===== config.mk =====
export PLATFORM = asap7
export DESIGN_NAME = fetch_unit
export DESIGN_NICKNAME = d
export VERILOG_FILES = /design/src/rtl/fetch_unit.sv
export SDC_FILE = /design/constraint.sdc
export NUM_CORES = 1
export LEC_CHECK = 0
export BUFFER_PORTS_ARGS = -buffer_cell BUFx2_ASAP7_75t_R
export CAP_MARGIN = 20
export CORE_UTILIZATION = 63
export CORNER = BC
export CTS_CLUSTER_DIAMETER = 20
export DETAILED_ROUTE_END_ITERATION = 12
export GPL_ROUTABILITY_DRIVEN = 0
export PLACE_DENSITY = 0.95
export RECOVER_POWER = 50
export SYNTH_ARGS = -nofsm -noshare
export SYNTH_HDL_FRONTEND = slang
export SYNTH_SLANG_ARGS = --single-unit

===== constraint.sdc =====
# times in ps, capacitances in fF
create_clock -name clk -period 370 [get_ports clk]
set_input_delay 55.5 -clock clk [delete_from_list [all_inputs] [get_ports clk]]
set_output_delay 55.5 -clock clk [all_outputs]
set_load 5 [all_outputs]

===== src/rtl/fetch_unit.sv =====
// Instruction fetch: one-outstanding-request memory FSM feeding a small prefetch FIFO for the decoder.
// Latency: a returned word reaches instr_o one cycle after instr_rvalid_i; there is no bypass.
// Backpressure: stall_i holds the FIFO head, and requests stop once buffered plus outstanding words fill the FIFO.
module fetch_unit #(
    parameter int                    WORD_WIDTH = 32,
    parameter logic [WORD_WIDTH-1:0] BOOT_ADDR  = 32'h0000_0000,
    parameter int                    FIFO_DEPTH = 2
) (
    input  logic                  clk,
    input  logic                  rst_n,
    output logic                  instr_req_o,
    output logic [WORD_WIDTH-1:0] instr_addr_o,
    input  logic                  instr_gnt_i,
    input  logic                  instr_rvalid_i,
    input  logic [WORD_WIDTH-1:0] instr_rdata_i,
    output logic [WORD_WIDTH-1:0] instr_o,
    output logic [WORD_WIDTH-1:0] pc_o,
    output logic                  no_op_flag_o,
    input  logic                  stall_i,
    input  logic                  branch_i,
    input  logic [WORD_WIDTH-1:0] branch_target_i
);
    localparam int PTR_W = $clog2(FIFO_DEPTH);
    localparam int CNT_W = PTR_W + 1;
    localparam logic [WORD_WIDTH-1:0] NOP = WORD_WIDTH'(32'h0000_0013);

    typedef enum logic [1:0] {IDLE, WAIT_GNT, WAIT_RVALID, DISCARD} state_t;

    state_t                state;
    logic [WORD_WIDTH-1:0] fetch_addr;
    logic [WORD_WIDTH-1:0] rsp_addr;
    logic [WORD_WIDTH-1:0] pc_q;
    logic [WORD_WIDTH-1:0] instr_mem [FIFO_DEPTH];
    logic [WORD_WIDTH-1:0] pc_mem    [FIFO_DEPTH];
    logic [PTR_W-1:0]      rd_ptr;
    logic [PTR_W-1:0]      wr_ptr;
    logic [CNT_W-1:0]      count;
    logic                  fifo_empty;
    logic                  push;
    logic                  pop;
    logic                  space_after_push;
    logic [WORD_WIDTH-1:0] target_aligned;
    logic [1:0]            unused_target_lsbs;

    assign target_aligned     = {branch_target_i[WORD_WIDTH-1:2], 2'b00};
    assign unused_target_lsbs = branch_target_i[1:0];

    assign fifo_empty = (count == '0);
    assign pop        = !fifo_empty && !stall_i && !branch_i;
    assign push       = (state == WAIT_RVALID) && instr_rvalid_i && !branch_i;
    // A push only happens with count below depth, so the only full case is count==DEPTH-1 without a pop.
    assign space_after_push = !((count == CNT_W'(FIFO_DEPTH - 1)) && !pop);

    always_ff @(posedge clk or negedge rst_n) begin
        if (!rst_n) begin
            state      <= IDLE;
            fetch_addr <= BOOT_ADDR;
            rsp_addr   <= BOOT_ADDR;
        end else if (branch_i) begin
            fetch_addr <= target_aligned;
            case (state)
                IDLE:     state <= WAIT_GNT;
                // A grant taken in the branch cycle was for the old path; its data must be dropped.
                WAIT_GNT: state <= instr_gnt_i ? DISCARD : WAIT_GNT;
                default:  state <= instr_rvalid_i ? WAIT_GNT : DISCARD;
            endcase
        end else begin
            case (state)
                IDLE: begin
                    if (count < CNT_W'(FIFO_DEPTH)) state <= WAIT_GNT;
                end
                WAIT_GNT: begin
                    if (instr_gnt_i) begin
                        state      <= WAIT_RVALID;
                        rsp_addr   <= fetch_addr;
                        fetch_addr <= fetch_addr + WORD_WIDTH'(4);
                    end
                end
                WAIT_RVALID: begin
                    if (instr_rvalid_i) state <= space_after_push ? WAIT_GNT : IDLE;
                end
                DISCARD: begin
                    if (instr_rvalid_i) state <= WAIT_GNT;
                end
                default: state <= IDLE;
            endcase
        end
    end

    always_ff @(posedge clk or negedge rst_n) begin
        if (!rst_n) begin
            rd_ptr <= '0;
            wr_ptr <= '0;
            count  <= '0;
            pc_q   <= BOOT_ADDR;
            for (int i = 0; i < FIFO_DEPTH; i++) begin
                instr_mem[i] <= '0;
                pc_mem[i]    <= '0;
            end
        end else begin
            // pc_o keeps showing the last head once the buffer drains.
            if (!fifo_empty) pc_q <= pc_mem[rd_ptr];
            if (branch_i) begin
                rd_ptr <= '0;
                wr_ptr <= '0;
                count  <= '0;
            end else begin
                if (push) begin
                    instr_mem[wr_ptr] <= instr_rdata_i;
                    pc_mem[wr_ptr]    <= rsp_addr;
                    wr_ptr            <= wr_ptr + 1'b1;
                end
                if (pop) rd_ptr <= rd_ptr + 1'b1;
                if (push && !pop)      count <= count + 1'b1;
                else if (pop && !push) count <= count - 1'b1;
            end
        end
    end

    assign instr_req_o  = (state == WAIT_GNT);
    assign instr_addr_o = fetch_addr;
    assign no_op_flag_o = fifo_empty || branch_i;
    assign instr_o      = fifo_empty ? NOP : instr_mem[rd_ptr];
    assign pc_o         = fifo_empty ? pc_q : pc_mem[rd_ptr];

endmodule


==> impl_metrics.prom <==
# TYPE chip_impl_metric gauge
chip_impl_metric{name="floorplan.die.width",unit="um"} 17.86
chip_impl_info{name="timing.critical_path.from_type",value="flop"} 1
chip_impl_metric{name="die-height",unit="um"} 17.86
chip_impl_metric{name="dp_hpwl",unit="um"} 2243
chip_impl_metric{name="post_synth_instance_area",unit="um^2"} 158.6
chip_impl_metric{name="initial_core_util",unit="%"} 63.99
chip_impl_metric{name="post_synth_num_cell_types",unit=""} 29
chip_impl_metric{name="timing.max_slew.rel_slack",unit="%"} 6.753
chip_impl_metric{name="yosys_warnings",unit=""} 1
chip_impl_metric{name="hold_path_depth",unit=""} 2
chip_impl_metric{name="synth_sequential_area_ratio",unit="%"} 53.08
chip_impl_metric{name="drive_gt1_share",unit="%"} 33.89
chip_impl_metric{name="core_area",unit="um^2"} 247.8
chip_impl_metric{name="m3_wl_post_dr",unit="um"} 1725
chip_impl_metric{name="clock_skew",unit="ps"} 4.827
chip_impl_metric{name="postSynth.asyncResetShare",unit="%"} 100.0
chip_impl_metric{name="postRouteAntennaNets",unit=""} 0
chip_impl_metric{name="rows",unit=""} 58
chip_impl_metric{name="final.period_utilization",unit="%"} 99.88
chip_impl_info{name="hold_path.class",value="primary input to flop"} 1
chip_impl_metric{name="cap_violations",unit=""} 0
chip_impl_info{name="tritoncts",value="built"} 1
chip_impl_metric{name="setup_tns",unit="ps"} 0
chip_impl_metric{name="grt.overflow.total",unit=""} 0
chip_impl_metric{name="postSynthCellCount",unit=""} 1075
chip_impl_metric{name="r2r_setup_slk",unit="ps"} 73
chip_impl_metric{name="final_net_count",unit=""} 1542
chip_impl_metric{name="final_period_minus_worst_setup_slack",unit="ps"} 369.6
chip_impl_info{name="worst_hold_startpoint",value="branch_target_i[28]"} 1
chip_impl_metric{name="vias_per_cell",unit=""} 7.114
chip_impl_metric{name="p_per_area",unit="nW/um^2"} 15760
chip_impl_metric{name="clock_tree.htree_level_count",unit=""} 1
chip_impl_metric{name="worst_pin_slew",unit="ps"} 298.4
chip_impl_metric{name="clkLatencyLatePin",unit="ps"} 72
chip_impl_info{name="cts-root-buf",value="BUFx4_ASAP7_75t_R"} 1
chip_impl_info{name="crit_path_cell_trace",value="NAND2x1 -> BUFx6f -> OA211x2 -> AO21x1 -> BUFx2"} 1
chip_impl_metric{name="cts-buffers-inserted",unit=""} 25
chip_impl_metric{name="dr.pass1.iters",unit=""} 4
chip_impl_metric{name="cts.reportedPaths.clkPinSlew",unit="ps"} 12
chip_impl_metric{name="port_buffers",unit=""} 163
chip_impl_metric{name="peakVddDrop",unit="V"} 0.006881
chip_impl_metric{name="final_util",unit="%"} 76.30
chip_impl_info{name="critical_path.slowest_cell",value="DFFASRHQNx1_ASAP7_75t_R"} 1
chip_impl_metric{name="static-leakage-power",unit="nW"} 97.84
chip_impl_info{name="run_status",value="finished, final reports clean"} 1
chip_impl_info{name="regToRegEndpoint",value="pc_mem[42]$_DFFE_PN0P_"} 1
chip_impl_metric{name="n_antenna_cell",unit=""} 0
chip_impl_metric{name="gr-usage-all-layers",unit="%"} 12.31
chip_impl_metric{name="worst_path_largest_cell_delay",unit="ps"} 65
chip_impl_metric{name="vias",unit=""} 11430
chip_impl_metric{name="design.die.area",unit="um^2"} 319.1
chip_impl_metric{name="crit_fanout",unit=""} 55
chip_impl_metric{name="flow.area_growth_from_synthesis",unit="%"} 19.24
chip_impl_metric{name="synth_area_per_cell",unit="um^2"} 0.1475
chip_impl_metric{name="dr_wl_m4",unit="um"} 463
chip_impl_metric{name="timing_hold_violations_final",unit=""} 0
chip_impl_metric{name="layout.filler_cells",unit=""} 1034
chip_impl_info{name="whs_endpoint",value="instr_addr_o[28]$_DFFE_PN0P_"} 1
chip_impl_metric{name="wire_per_inst",unit="um"} 2.074
chip_impl_metric{name="total_number_of_clock_tree_sinks",unit=""} 222
chip_impl_metric{name="worst_ep_required_time",unit="ps"} 315
chip_impl_info{name="yosys_most_used_dff",value="DFFASRHQNx1_ASAP7_75t_R"} 1
chip_impl_metric{name="worst-r2r-cell-count",unit=""} 6
chip_impl_info{name="rsz0062_at_grt",value="false"} 1
chip_impl_info{name="timing.rr.start",value="state[1]$_DFFE_PN0P_"} 1
chip_impl_metric{name="routed_wirelength",unit="um"} 3331
chip_impl_info{name="setup.worst_path.class",value="flop to output pin"} 1
chip_impl_metric{name="grt_max_degree",unit=""} 87
chip_impl_metric{name="detail_route.drc_violations",unit=""} 0
chip_impl_metric{name="via_count_of_the_first_global_routing_pass",unit=""} 10460
chip_impl_metric{name="fmaxAchievable",unit="GHz"} 2.706
chip_impl_metric{name="detailedRoute.firstIterationViolations",unit=""} 295
chip_impl_metric{name="crit_arrival",unit="ps"} 314
chip_impl_metric{name="timing_max_transition_violations_final",unit=""} 0
chip_impl_metric{name="number_of_buffers_on_the_longest_clock_path",unit=""} 3
chip_impl_info{name="worst_setup_path_end_kind",value="output pin"} 1
chip_impl_metric{name="grt_first_pass_wirelength",unit="um"} 5204
chip_impl_metric{name="post_cts.repair.setup_buffers",unit=""} 0
chip_impl_metric{name="post_cts_resized",unit=""} 0
chip_impl_metric{name="count_of_endpoints_failing_setup_in_the_final_report",unit=""} 0
chip_impl_metric{name="drt_m2_wl",unit="um"} 985
chip_impl_metric{name="io-pin-count",unit=""} 168
chip_impl_metric{name="synth-seq-cells",unit=""} 222
-- cells in the mapped netlist, drive strengths merged (4+ instances only) --
cell	instances	share of area (%)
XNOR2	21	2.2
AND3	15	0.83
OR4	18	1.2
AOI21	33	2.4
OR3	20	1.1
AO21	125	6.9
INV	131	3.6
OR5	9	0.66
AO221	4	0.37
OR2	9	0.50
NAND2	126	7.0
NOR2	42	2.3
OAI21	5	0.37
BUF	75	3.5
OA21	63	4.1
AND2	85	4.7
OA211	60	4.4
DFFASRHQN	222	53
-- metal layers --
layer	share of wire [%]	vias up	global-route usage (%)
M1	-	4074	-
M2	30	6135	27.28
M6	0.060	0	0
M5	4.6	4	3.411
M4	14	152	2.897
M7	0	-	0
M3	52	1060	26.80
-- flip-flops by register name, indices dropped and copies added (netlist names) --
signal,flops
instr_mem,64
pc_mem,60
pc_q,32
instr_addr_o,30
rsp_addr,30
count,2
state,2
rd_ptr,1
wr_ptr,1
-- metrics by stage --
| step | worst slack [ps] | total power, mW | cells | area, um^2 | hold slack, ps |
|---|---|---|---|---|---|
| after floorplan | 150.3 | 2.065 | 1297 | 168.3 | 38.37 |
| after global placement | 102.6 | 2.247 | 1522 | 180.4 | 38.19 |
| after detailed placement | 97.72 | 2.270 | 1522 | 180.4 | 38.59 |
| after CTS | 21.74 | 2.976 | 1605 | 189.3 | 1.663 |
| after global routing | 10.45 | 3.059 | 1606 | 189.1 | 0.3165 |
| final | 0.4394 | 2.980 | 1606 | 189.1 | 4.241 |
-- worst max-delay path by stage --
stage                     cells after the start       end            startpoint  slack, ps
after detailed placement                      5  pc_o[25]  count[1]$_DFFE_PN0P_         98
after global placement                        5  pc_o[22]  count[1]$_DFFE_PN0P_        103
final                                         5  pc_o[25]  count[1]$_DFFE_PN0P_        0.4
after CTS                                     5  pc_o[22]  count[1]$_DFFE_PN0P_         22
after floorplan                               6  pc_o[10]  count[1]$_DFFE_PN0P_        150
after global routing                          5  pc_o[25]  count[1]$_DFFE_PN0P_         10
-- layout by cell type, fill, tap and decap left out, drive strengths merged, types with 9 or more instances in the layout --
cell type / netlist / routed
BUF: 75 / 266
DFFASRHQN: 222 / 222
TIEHI: 1 / 222
INV: 131 / 133
NAND2: 126 / 126
AO21: 125 / 125
AND2: 85 / 85
OA21: 63 / 63
OA211: 60 / 60
NOR2: 42 / 42
AOI21: 33 / 33
XNOR2: 21 / 21
OR3: 20 / 20
OR4: 18 / 18
AND3: 15 / 15
OR2: 9 / 9
OR5: 9 / 9
-- cells by family (layout without fill, tap and decap cells) --
| family | Yosys count | count (layout) | synth area share (%) |
|---|---|---|---|
| AO/OA/AOI/OAI | 297 | 297 | 19.15 |
| XOR/XNOR | 21 | 21 | 2.189 |
| buffers and inverters | 206 | 399 | 7.117 |
| flip-flops | 222 | 222 | 53.08 |
| other | 2 | 224 | 0.05517 |
| AND/OR/NAND/NOR | 327 | 327 | 18.41 |
-- critical path, delay by kind of cell (launching register included) --
family          cells  cell delay (ps)
compound gates      2               68
buf+inv             2               51
flops               1               65
simple gates        1               32
-- timing repair --
action,in CTS,in global routing
hold endpoints to repair,41,1
hold buffers,38,1
endpoints found under the setup margin,0,0
-- power breakdown --
group / switching, mW / internal, mW / total (mW)
logic: 0.470 / 0.417 / 0.887
clock network: 0.310 / 0.395 / 0.705
registers: 0.220 / 1.17 / 1.39
-- cell type report --
cell class	instances	area (um^2)	area share, %
inverters	131	5.730	3.031
repair buffers	223	16.83	8.899
well taps	116	3.383	1.789
clock buffers	43	5.978	3.162
flip-flops and latches	222	84.16	44.51
multi-input cells	645	63.04	33.35
tie cells	224	9.798	5.182
clock inverters	2	0.1458	0.07712
Power figures use the tool's default switching activity.
